**config.mk**
```make
export PLATFORM = ihp-sg13g2
export DESIGN_NAME = btn_event
export DESIGN_NICKNAME = d
export VERILOG_FILES = /design/src/rtl/btn_event.sv
export SDC_FILE = /design/constraint.sdc
export NUM_CORES = 1
export LEC_CHECK = 0
export BUFFER_PORTS_ARGS = -buffer_cell sg13g2_buf_4
export CORE_MARGIN = 20
export CORE_UTILIZATION = 55
export CTS_BUF_LIST = sg13g2_buf_8 sg13g2_buf_16
export DETAILED_ROUTE_END_ITERATION = 8
export GPL_TIMING_DRIVEN = 0
export PLACE_DENSITY = 0.78
export SLEW_MARGIN = 20
export SYNTH_ARGS = -nofsm -noshare
export SYNTH_HDL_FRONTEND = slang
export SYNTH_SLANG_ARGS = --single-unit
```
**constraint.sdc**
```tcl
create_clock -name clk -period 1.5 [get_ports clk]
set_input_delay 0.075 -clock clk [delete_from_list [all_inputs] [get_ports clk]]
set_output_delay 0.075 -clock clk [all_outputs]
set_load 0.01 [all_outputs]
```
**src/rtl/btn_event.sv**
```systemverilog
// btn_event: per-button press/release/long/auto-repeat events plus two-button combo detection
module btn_event #(
   parameter int LONG_TICKS   = 500,
   parameter int REPEAT_TICKS = 100
) (
   input  logic       clk,
   input  logic       rst,
   input  logic       tick,
   input  logic [1:0] btn,
   output logic [1:0] press_pulse,
   output logic [1:0] release_pulse,
   output logic [1:0] long_pulse,
   output logic [1:0] repeat_pulse,
   output logic [1:0] held,
   output logic       combo_pulse
);
   typedef enum logic [1:0] {IDLE, HOLD, RPT} state_t;
   localparam logic [15:0] LONG_MAX = 16'(LONG_TICKS);
   localparam logic [15:0] REP_MAX  = 16'(REPEAT_TICKS);
   state_t      state [2];
   state_t      state_n [2];
   logic [15:0] cnt [2];
   logic [15:0] cnt_n [2];
   logic [1:0]  btn_q, pe, re, press_n, release_n, long_n, repeat_n;
   logic        lock, lock_n, combo_n, mute;
   assign pe      = btn & ~btn_q;
   assign re      = ~btn & btn_q;
   assign combo_n = &btn & |pe;
   // a combo detected this cycle already mutes long/repeat, before the lock register catches up
   assign mute    = lock | combo_n;
   assign lock_n  = ~|btn ? 1'b0 : (lock | combo_n);
   assign held    = {state[1] != IDLE, state[0] != IDLE};
   // per-button hold FSM: next state, counter and event pulses; a release beats a coincident terminal tick
   always_comb begin
      for (int i = 0; i < 2; i++) begin
         state_n[i]   = state[i];
         cnt_n[i]     = cnt[i];
         press_n[i]   = 1'b0;
         release_n[i] = 1'b0;
         long_n[i]    = 1'b0;
         repeat_n[i]  = 1'b0;
         if (state[i] == IDLE) begin
            if (pe[i]) begin
               state_n[i] = HOLD;
               cnt_n[i]   = '0;
               press_n[i] = 1'b1;
            end
         end else if (re[i]) begin
            state_n[i]   = IDLE;
            cnt_n[i]     = '0;
            release_n[i] = 1'b1;
         end else if (tick) begin
            if (cnt[i] + 16'd1 == ((state[i] == HOLD) ? LONG_MAX : REP_MAX)) begin
               state_n[i]  = RPT;
               cnt_n[i]    = '0;
               long_n[i]   = (state[i] == HOLD) & ~mute;
               repeat_n[i] = (state[i] == RPT) & ~mute;
            end else begin
               cnt_n[i] = cnt[i] + 16'd1;
            end
         end
      end
   end
   // state, counters, edge history, combo lock and registered pulse outputs
   always_ff @(posedge clk) begin
      if (rst) begin
         btn_q         <= '0;
         lock          <= 1'b0;
         press_pulse   <= '0;
         release_pulse <= '0;
         long_pulse    <= '0;
         repeat_pulse  <= '0;
         combo_pulse   <= 1'b0;
         for (int i = 0; i < 2; i++) begin
            state[i] <= IDLE;
            cnt[i]   <= '0;
         end
      end else begin
         btn_q         <= btn;
         lock          <= lock_n;
         press_pulse   <= press_n;
         release_pulse <= release_n;
         long_pulse    <= long_n;
         repeat_pulse  <= repeat_n;
         combo_pulse   <= combo_n;
         for (int i = 0; i < 2; i++) begin
            state[i] <= state_n[i];
            cnt[i]   <= cnt_n[i];
         end
      end
   end
endmodule

```
Word-level counts from Yosys, hierarchy flattened
Memory sizes are Yosys's and may differ from the RTL's.
Index checks and enable logic that the tools add are counted.
{"block": "totals", "ramBits": 36, "register_bits": 12, "out_inout_bits": 11, "elab_cells": 89, "latchBits": 0, "rom_bits": 0, "inputBits": 5, "n_memories": 2}
{"block": "classes", "n_reduce_logical": 14, "div": 0, "bitwise": 21, "mux": 33, "n_lt_le_gt_ge": 0, "addsub": 2, "shift": 0, "n_eq_ne": 6, "mul": 0}
{"memory": "cnt", "words": 2, "width": 16, "read_ports": 2, "rd_clocked_by_memory_dff": 0, "wr": 2, "line_no": "22", "source": "logic [15:0] cnt [2];"}
{"memory": "state", "words": 2, "width": 2, "read_ports": 2, "rd_clocked_by_memory_dff": 0, "wr": 2, "line_no": "20", "source": "state_t state [2];"}
{"op": "16-bit two-way mux", "n": 12}
{"op": "16-bit by 1-bit adder with 16-bit output, second input constant", "n": 2}
{"op": "16-bit by 9-bit equality test with 1-bit output", "n": 2}
{"op": "2-bit two-way mux", "n": 12}
{"op": "9-bit two-way mux", "n": 2}
{"op": "2-bit OR reduction", "n": 7}
{"op": "5-bit OR reduction", "n": 2}
{"op": "1-bit two-way mux", "n": 7}
{"op": "1-bit inverter", "n": 7}
{"op": "1-bit AND", "n": 5}
{"op": "1-bit OR", "n": 5}
{"op": "2-bit AND", "n": 2}
{"op": "2-bit by 1-bit equality test with 1-bit output, second input constant", "n": 2}
{"op": "2-bit equality test, second input constant", "n": 2}
{"op": "2-bit logical NOT", "n": 2}
{"op": "2-bit inverter", "n": 2}
{"op": "2-bit nonzero test", "n": 2}
{"op": "2-bit AND reduction", "n": 1}

Depth between registers and ports, before layout
Gate-level depths: netlist of the first run.
{"block": "depth", "word_depth": 8, "mapped_depth": 9, "depth_no_buf": 8}

Worst setup path after synthesis of the first run
Ideal clock, no wire load.
{"block": "synth_timing", "path_kind": "register -> register", "startpoint": "memory cnt[1][2], in the netlist cnt[0][18]", "endpoint": "memory cnt[1][6], in the netlist cnt[0][22]", "stages_incl_launch_ff": 8, "setup_ns": 0.122, "required_ns": 1.378, "setup_slack_ns": 0.033, "t_arrival_ns": 1.345, "cell_sequence": "dfrbpq_1 > nand4_1 > nor4_2 > and4_1 > a21o_1 > a21oi_1 > a21oi_1 > o21ai_1"}
{"element": "start, declared", "line_no": "22"}

==> run metrics, run 1 <==
initial antenna violation count=0; synthesized instance count=358; RSZ-0062 raised after global routing=yes; Metal3 WL=about 4400 microns; Reg2Reg Setup Slack=20 ps; Synth top area share=45.19%; Metal4 routed WL=about 460 microns; Avg Inst Size Synth=14.54 sq um; element type at the critical path end=register; Arr. time, crit path=1530 ps; Reg power frac=63.6%; TNS Setup=0 ps; Synth Flop Type=dfrbpq_1; Crit path top cell by count=buf_2; maxcap violations=0; Metal2 wire length=5226 microns; largest net degree at the start of global routing=9; H-tree depth=3; grt ovf=0; Final period util=98.53%; Row Count=25; vias in the first global route=2,705; GP Congestion=between 0.4 and 0.5; Buffers on Ports=14; 1st-pass router iterations=4; die height=~140 microns; fmax=676.6 MHz; critical path required time=roughly 1600 ps; YS warnings=1; proportion of layout cells with a drive suffix above 1=14.97%; CP max stage cell=dfrbpq_2; critical path type=reg -> reg; number of nets in the final layout=between 400 and 500; Hold WC Path Type=in -> reg; internal power=0.002302 W; Final Setup Violations=0; DP HPWL=7095 microns; clock power share=27.0%; worst-case clock buffer depth=2; most instantiated cells after synthesis=dfrbpq_1, nor2_1, nand2_1; Starting Density=between 50% and 60%; cells along the critical path=buf_8 -> nand4_1 -> buf_2 -> nor3_2 -> buf_2 -> o21ai_1 -> a21oi_1 -> nand4_1 -> buf_2 -> a21oi_1 -> o21ai_1; Total Routing Usage GR=6.991%; count leader, synth=dfrbpq_1; Max Used Layer=Metal4; DRC viols=0; Slew @ Worst Pin=about 300 ps; Final Hold Viols=0; hold buffer count at cts=0; ranking of synthesized cells by area=dfrbpq_1, a21oi_1, nor2_1, o21ai_1, nand2_1; clock root cell=buf_8; n_diodes=0; CP peak stage delay=200 ps; Core ar.=9163 sq um; Max VDD drop=3904 uV; Comb pwr share=roughly a tenth; first-pass GRT wire length=15,740 microns; DIE WIDTH=between 100 and 150 microns; CTS sink cnt=48; Synth Register Bits=48; distinct cell type count after synthesis=33; fin. max-slew vios=0; Die Area=18,840 sq um; Slew HR=88.03%; I/O pin total=16; post-route ant nets=0; Pwr Density=430.6 nW/um^2; Avg WL per Cell=21.00 microns; CP Max Fanout=5; pins over their fanout limit=0; area leader, netlist=dfrbpq_1; via density per instance=6.046; area growth from synthesis to layout=25.21%; status=finished, final reports clean; DRT iter0 DRCs=199; CTS tree=done; Via Count=2,908; nature of the critical path startpoint=register; Net Switching=0.0005031 W; skew final=about 2.7 ps; Sw Share=17.93%; crit path time final=~1500 ps; sequential area share after synthesis=45.19%; P_leak=slightly above 200 nW; final wirelength=10,100 microns; cell area after synthesis=5204 sq um; Num CTS Buffers=9; worst skew pair latency=170 ps; clock slew at the register clock pins of the worst setup and hold paths=30 ps; hold slack=83.86 ps; TAP cells=0
worst paths after layout:
kind / from / endpoint / cells past startpoint
max reg2reg: cnt[0][4]$_SDFFE_PP0P_ / state[0][0]$_SDFFE_PP0P_ / 11
max: cnt[0][4]$_SDFFE_PP0P_ / state[0][0]$_SDFFE_PP0P_ / 11
min reg2reg: state[0][3]$_SDFFE_PP0P_ / repeat_pulse[1]$_SDFF_PP0_ / 2
min: rst / btn_q[1]$_SDFF_PP0_ / 2
worst max-delay path: cells and delay by family, from the launching register on:
| family | cells | cell delay (ps) |
|---|---|---|
| compound gates | 4 | 340 |
| flops | 1 | 200 |
| simple gates | 3 | 380 |
| buf+inv | 4 | 450 |
cells in the final DEF, fill, tap and decap left out, drive strengths merged, types with 9 or more instances in the layout:
cell type  instances
nand4             16
tiehi             48
o21ai             31
nand2             40
a21oi             34
nor2              41
buf               93
nor4              13
nand3             18
nor3              14
inv               18
or2                9
dfrbpq            48
per-stage QoR:
step                worst slack, ps  util, %  std cells  total power [W]  cell area [sq um]
CTS                          0.6016    68.30        462         0.002795               6258
finish                        22.00    71.11        481         0.002806               6516
detailed placement           -368.5    63.84        433         0.002043               5850
global placement             -295.1    62.73        419         0.002028               5748
floorplan                     32.81        -        405         0.001955               5545
global route                 -58.55    71.11        481         0.002884               6516
sequential cells by signal, indices dropped and copies added (netlist names):
register / count
cnt: 32
release_pulse: 2
btn_q: 2
state: 4
combo_pulse: 1
long_pulse: 2
lock: 1
repeat_pulse: 2
press_pulse: 2
logic make-up after synthesis:
family / synth area share [%]
buffers and inverters: 5.300
muxes: 0.7322
xor gates and xnor gates: 1.395
DFF: 45.19
and+or+nand+nor: 32.88
AOI/OAI and AO/OA: 14.36
other: 0.1395
power groups by stage:
stage | Combinational [W] | Sequential [W] | Clock, W
after CTS | 0.000246 | 0.00178 | 0.000767
after floorplan | 0.000160 | 0.00180 | 0
after detailed placement | 0.000245 | 0.00180 | 0
after global routing | 0.000291 | 0.00179 | 0.000805
after global placement | 0.000231 | 0.00180 | 0
final | 0.000263 | 0.00179 | 0.000757
per-layer routing:
layer   track usage, %  up-vias
Metal1               -     1495
Metal2           17.76     1320
Metal3           10.97       93
Metal4         0.09852        0
Metal5               0        -
area by class of cell:
cell class / count / area (sq um)
tie cells: 48 / 348.4
repair buffers: 70 / 707.6
flip-flops and latches: 48 / 2373
multi-input cells: 274 / 2625
fillers: 436 / 2647
plain buffers: 14 / 148.8
clock buffers: 9 / 212.3
inverters: 18 / 99.79
what timing repair did:
item / CTS / global route
endpoints found under the setup margin: 24 / 31
resized for setup: 7 / 32
pin swaps: 9 / 18
setup buffers: 21 / 21
Power figures use the tool's default switching activity.
==> run 2: changes to the inputs <==
--- a/config.mk
+++ b/config.mk
@@ -6,11 +6,11 @@
 export NUM_CORES = 1
 export LEC_CHECK = 0
 export BUFFER_PORTS_ARGS = -buffer_cell sg13g2_buf_4
-export CORE_MARGIN = 20
 export CORE_UTILIZATION = 55
 export CTS_BUF_LIST = sg13g2_buf_8 sg13g2_buf_16
 export DETAILED_ROUTE_END_ITERATION = 8
 export GPL_TIMING_DRIVEN = 0
+export HOLD_SLACK_MARGIN = 0.06
 export PLACE_DENSITY = 0.78
 export SLEW_MARGIN = 20
 export SYNTH_ARGS = -nofsm -noshare
==> run 2 against run 1 <==
Compared with the run above:
- cell count down 3.5%
- critical path depth down 1
- core utilization down 1.5 points
- die area down 7.2%
- power down 0.74%
- sequential power about the same
- clock skew down 0.75 ps
- sequential share of layout area up 0.83 points
- cell area down 2.1%
- largest cell class unchanged
==> run metrics, run 2 (synthesis gave the netlist of run 1 again) <==
critical path's top delay family=buffers and inverters; die height=132.3 microns; worst skew pair latency=170 ps; element type at the critical path end=register; Largest regs=cnt: 32 flops, state: 4 flops; largest net degree at the start of global routing=9; Buffers on Ports=14; Top reg by flops=cnt; maxcap violations=0; worst-case clock buffer depth=2; cells along the critical path=buf_8 -> buf_8 -> nand4_1 -> buf_1 -> nor2_1 -> o21ai_1 -> a21oi_1 -> nand4_1 -> buf_4 -> a221oi_1; Metal4 routed WL=423 microns; critical path type=reg -> reg; fin. max-slew vios=0; Slew HR=88.31%; Final period util=a little over nine tenths; P_leak=202.2 nW; crit path time final=about 1400 ps; area growth from synthesis to layout=22.59%; DRT iter0 DRCs=204; proportion of layout cells with a drive suffix above 1=15.73%; Finished Layout Cells=between 400 and 500; Hold Crit Depth=2; fmax=approximately 710 MHz; Worst Reg-to-Reg Cells=10; clock root cell=buf_8; Hold WC Path Type=in -> reg; CP Max Fanout=8; Slew @ Worst Pin=293.1 ps; grt ovf=0; worst setup slack after layout=85.00 ps; I/O pin total=16; H-tree depth=3; cell depth of the worst setup path=10; Core Util, Final=69.62%; 1st-pass router iterations=4; Core ar.=9163 sq um; Max VDD drop=4646 uV; total design power=0.002785 W; GP Congestion=0.4733; via density per instance=5.985; Die Area=17,500 sq um; Total Routing Usage GR=7.164%; commonest cells after routing, fill and taps aside=tiehi, nor2_1, nand2_1, buf_1, dfrbpq_1; status=finished, final reports clean; CP max stage cell=dfrbpq_2; vias in the first global route=2,613; commonest non-fill, non-tap cell in the layout=tiehi; n_diodes=0; max FFs per register=32; final wirelength=9118 microns; hold buffer count at cts=0; clock slew at the register clock pins of the worst setup and hold paths=30 ps; critical path required time=1530 ps; Final Hold Viols=0; RSZ-0062 raised after global routing=yes; initial antenna violation count=0; Row Count=25; pins over their fanout limit=0; DP HPWL=around 6700 microns; Placement Setup Slack=-341.0 ps; WP buf/inv=4; CTS sink cnt=48; TAP cells=0; first-pass GRT wire length=14,670 microns; Metal3 WL=4161 microns; Pwr Density=between 400 and 500 nW/um^2; skew final=1.955 ps; Starting Density=56.79%; Num CTS Buffers=9; nature of the critical path startpoint=register; CP peak stage delay=around 190 ps; Via Count=around 2.8k; Metal2 wire length=between 4000 and 5000 microns; Arr. time, crit path=about 1400 ps; number of nets in the final layout=471; Final Setup Violations=0; CTS tree=done; Avg WL per Cell=19.65 microns; DRC viols=0; post-route ant nets=0; placed insts=433; DIE WIDTH=132.3 microns
==> run 2: cell type report <==
class                           instances  area (sq um)
Buffer                                 15         156.0
Clock buffer                            9         212.3
Fill cell                             473          2783
Inverter                               18         99.79
Multi-Input combinational cell        274          2629
Sequential cell                        48          2377
Tie cell                               48         348.4
Timing Repair Buffer                   52         557.0
==> run 2: path summary, 6_finish.rpt <==
check / from / endpoint / slack, ps
worst max-delay path: cnt[0][9]$_SDFFE_PP0P_ / state[0][1]$_SDFFE_PP0P_ / 90
worst min-delay path: rst / btn_q[1]$_SDFF_PP0_ / 80
worst max register to register: cnt[0][9]$_SDFFE_PP0P_ / state[0][1]$_SDFFE_PP0P_ / 90
worst min register to register: state[0][0]$_SDFFE_PP0P_ / repeat_pulse[0]$_SDFF_PP0_ / 300
==> run 2: what timing repair did <==
action	4_1_cts	5_1_grt
resized for setup	5	33
setup buffers	13	11
endpoints found under the setup margin	21	27
pin swaps	8	17
cloned	0	0
==> run 2: worst register-to-register path, stage by stage (launching register included) <==
cell and delay (ps):
dfrbpq_2 190, buf_8 70, buf_8 70, nand4_1 180
buf_1 120, nor2_1 60, o21ai_1 100, a21oi_1 100
nand4_1 140, buf_4 120, a221oi_1 130
==> run 2: where the power goes <==
| part | internal, W | total (W) | switching [W] |
|---|---|---|---|
| registers | 0.00177 | 0.00179 | 0.0000148 |
| clock network | 0.000441 | 0.000741 | 0.000300 |
| logic | 0.0000909 | 0.000259 | 0.000168 |
| total | 0.00230 | 0.00278 | 0.000483 |
==> run 2: routing by layer <==
layer / vias up / GRT usage [%] / part of all wire (%)
Metal1: 1458 / - / -
Metal2: 1239 / 17.25 / 49
Metal3: 78 / 12.01 / 46
Metal4: 2 / 0 / 4.6
Metal5: - / 0 / 0.25
==> run 2: metrics by stage <==
| stage | TNS (ps) | hold slack [ps] | cell area [sq um] |
|---|---|---|---|
| floorplan | 0 | 179.4 | 5545 |
| global placement | -3688 | 253.1 | 5748 |
| detailed placement | -4835 | 253.0 | 5850 |
| CTS | -3.618 | 65.69 | 6193 |
| global route | -26.82 | 69.47 | 6379 |
| finish | 0 | 78.79 | 6379 |
==> run 3: changes to the inputs <==
--- a/config.mk
+++ b/config.mk
@@ -6,12 +6,14 @@
 export NUM_CORES = 1
 export LEC_CHECK = 0
 export BUFFER_PORTS_ARGS = -buffer_cell sg13g2_buf_4
-export CORE_UTILIZATION = 55
+export CELL_PAD_IN_SITES_DETAIL_PLACEMENT = 0
+export CELL_PAD_IN_SITES_GLOBAL_PLACEMENT = 1
+export CORE_UTILIZATION = 44
 export CTS_BUF_LIST = sg13g2_buf_8 sg13g2_buf_16
 export DETAILED_ROUTE_END_ITERATION = 8
 export GPL_TIMING_DRIVEN = 0
 export HOLD_SLACK_MARGIN = 0.06
-export PLACE_DENSITY = 0.78
+export PLACE_DENSITY_LB_ADDON = 0.1
 export SLEW_MARGIN = 20
 export SYNTH_ARGS = -nofsm -noshare
 export SYNTH_HDL_FRONTEND = slang
==> run 3 against run 2 <==
Compared with the run above:
- non-clock buffer count increased by 11
- largest power group unchanged
- clock power grew 2%
- critical path depth shrank 3
- power grew 0.40%
- count of clock-buffer cells in the layout did not move
==> run metrics, run 3 (synthesis gave the netlist of run 1 again) <==
RSZ-0062 raised after global routing=yes; commonest cells after routing, fill and taps aside=tiehi, buf_1, nor2_1, nand2_1, dfrbpq_1; pins over their fanout limit=0; element type at the critical path end=register; Metal3 WL=about 4600 microns; largest net degree at the start of global routing=9; Slew @ Worst Pin=about 280 ps; worst-case clock buffer depth=2; DP HPWL=a little under 7000 microns; Arr. time, crit path=~1500 ps; Final Setup Violations=0; Final period util=96.34%; worst setup slack after layout=roughly 55 ps; Metal2 wire length=4559 microns; CP Max Fanout=7; commonest non-fill, non-tap cell in the layout=tiehi; Worst Reg-to-Reg Cells=7; crit path time final=~1400 ps; nature of the critical path startpoint=register; grt ovf=0; I/O pin total=16; Final Hold Viols=0; Metal2 Resource Use GR=14.93%; Core ar.=11,480 sq um; critical path required time=1530 ps; hold slack=78.37 ps; grt Metal4 use=0%; initial antenna violation count=0; R2R Path Start=cnt[0][0]$_SDFFE_PP0P_; WP buf/inv=1; DRT iter0 DRCs=around 110; number of nets in the final layout=482; clock root cell=buf_8; DIE WIDTH=143.8 microns; post-route ant nets=0; Core Util, Final=56.24%; via density per instance=5.646; Total Routing Usage GR=6.551%; critical path's top delay family=simple AND/OR/NAND/NOR gates; Largest regs=cnt: 32 flops, state: 4 flops; critical path type=reg -> reg; CTS tree=done; Row Count=28; Crit path top cell by count=nand4_1; skew final=around 2.9 ps; worst skew pair latency=170 ps; CP max stage cell=and4_2; status=finished, final reports clean; H-tree depth=3; fillcell total=671; final wirelength=9349 microns; Placement Setup Slack=-411.1 ps; Top reg by flops=cnt; Slew HR=89.03%; layer with the highest usage=Metal2; HP Start=rst; area growth from synthesis to layout=24.09%; n_diodes=0; P_leak=338.5 nW; Metal3 Use GR=between 10 and 15%; Pwr Density=between 400 and 500 nW/um^2; CTS sink cnt=48; clock slew at the register clock pins of the worst setup and hold paths=30 ps; Reg2Reg Setup Slack=50 ps; Hold Crit Depth=2; Via Count=2,682; Starting Density=45.32%; Die Area=20,660 sq um; reg2reg end=state[0][1]$_SDFFE_PP0P_; DRC viols=0; maxcap violations=0; Num CTS Buffers=9; 1st-pass router iterations=4; cells along the critical path=and4_2 -> nand4_1 -> mux2_1 -> a21o_1 -> nand4_1 -> buf_4 -> a221oi_1; Hold WC Path Type=in -> reg; TAP cells=0; worst setup path start=cnt[0][0]$_SDFFE_PP0P_; Max VDD drop=13,840 uV; GP Congestion=0.4355; die height=143.8 microns; proportion of layout cells with a drive suffix above 1=15.37%; max FFs per register=32; vias in the first global route=2,673; Buffers on Ports=14; Metal4 routed WL=178 microns; CP peak stage delay=220 ps; Avg WL per Cell=around 20 microns; hold endpoint=btn_q[1]$_SDFF_PP0_; fmax=roughly 700 MHz; first-pass GRT wire length=15,390 microns; fin. max-slew vios=0
run 3: changes by cell type in the layout (fill, tap and decap cells not counted), moves of 2 or more:
| cell | change |
|---|---|
| dfrbpq_1 | +2 |
| dfrbpq_2 | -2 |
| buf_1 | +11 |
| nor2_2 | +2 |
| nor2_1 | -2 |
run 3: through the flow:
| step | cell area, sq um | TNS [ps] | instances | power (W) |
|---|---|---|---|---|
| 3_3_place_gp | 5748 | -5372 | 419 | 0.002037 |
| 5_1_grt | 6457 | -294.1 | 475 | 0.002920 |
| 4_1_cts | 6236 | 0 | 458 | 0.002815 |
| 3_5_place_dp | 5850 | -6030 | 433 | 0.002047 |
| 6_report | 6457 | 0 | 475 | 0.002796 |
| 2_1_floorplan | 5545 | 0 | 405 | 0.001955 |
run 3: worst reg2reg max path: cells and delay by family (launching register included):
kind | cells | stage delay [ps]
buf+inv | 1 | 130
flops | 1 | 210
compound gates | 2 | 250
mux | 1 | 170
simple gates | 3 | 550
run 3: worst max path at each step:
stage / endpoint / cells past startpoint
after detailed placement: cnt[0][2]$_SDFFE_PP0P_ / 9
after global routing: state[0][1]$_SDFFE_PP0P_ / 9
after floorplan: cnt[0][22]$_SDFFE_PP0P_ / 7
after global placement: cnt[0][2]$_SDFFE_PP0P_ / 7
final: state[0][1]$_SDFFE_PP0P_ / 7
after CTS: state[0][1]$_SDFFE_PP0P_ / 9
run 3: where the power goes:
part / switching, W / total (W) / internal, W
clock: 0.000312 / 0.000753 / 0.000441
sequential: 0.0000156 / 0.00179 / 0.00177
combinational: 0.000169 / 0.000258 / 0.0000889
total: 0.000496 / 0.00280 / 0.00230
run 3: routing by layer:
metal   vias to the layer above  part of all wire, %
Metal3                       35                   49
Metal1                     1477                    -
Metal5                        -                    0
Metal4                        0                  1.9
Metal2                     1170                   49
run 3: repair_timing:
action                                 4_1_cts  5_1_grt
hold buffers                                 0        0
setup endpoints to repair                   24       29
gates cloned                                 0        0
gates resized for setup                      9       31
endpoints found under the hold margin        0        0
pin swaps                                   10       15
setup buffers                               17       18
run 3: final cells by class:
| cell class | count | area (sq um) | share of cell area [%] |
|---|---|---|---|
| timing repair buffer | 63 | 629.6 | 9.750 |
| buffer | 15 | 157.9 | 2.445 |
| sequential | 48 | 2373 | 36.75 |
| clock buffer | 9 | 212.3 | 3.287 |
| multi-input combinational | 274 | 2638 | 40.85 |
| tie | 48 | 348.4 | 5.395 |
| inverter | 18 | 97.98 | 1.517 |
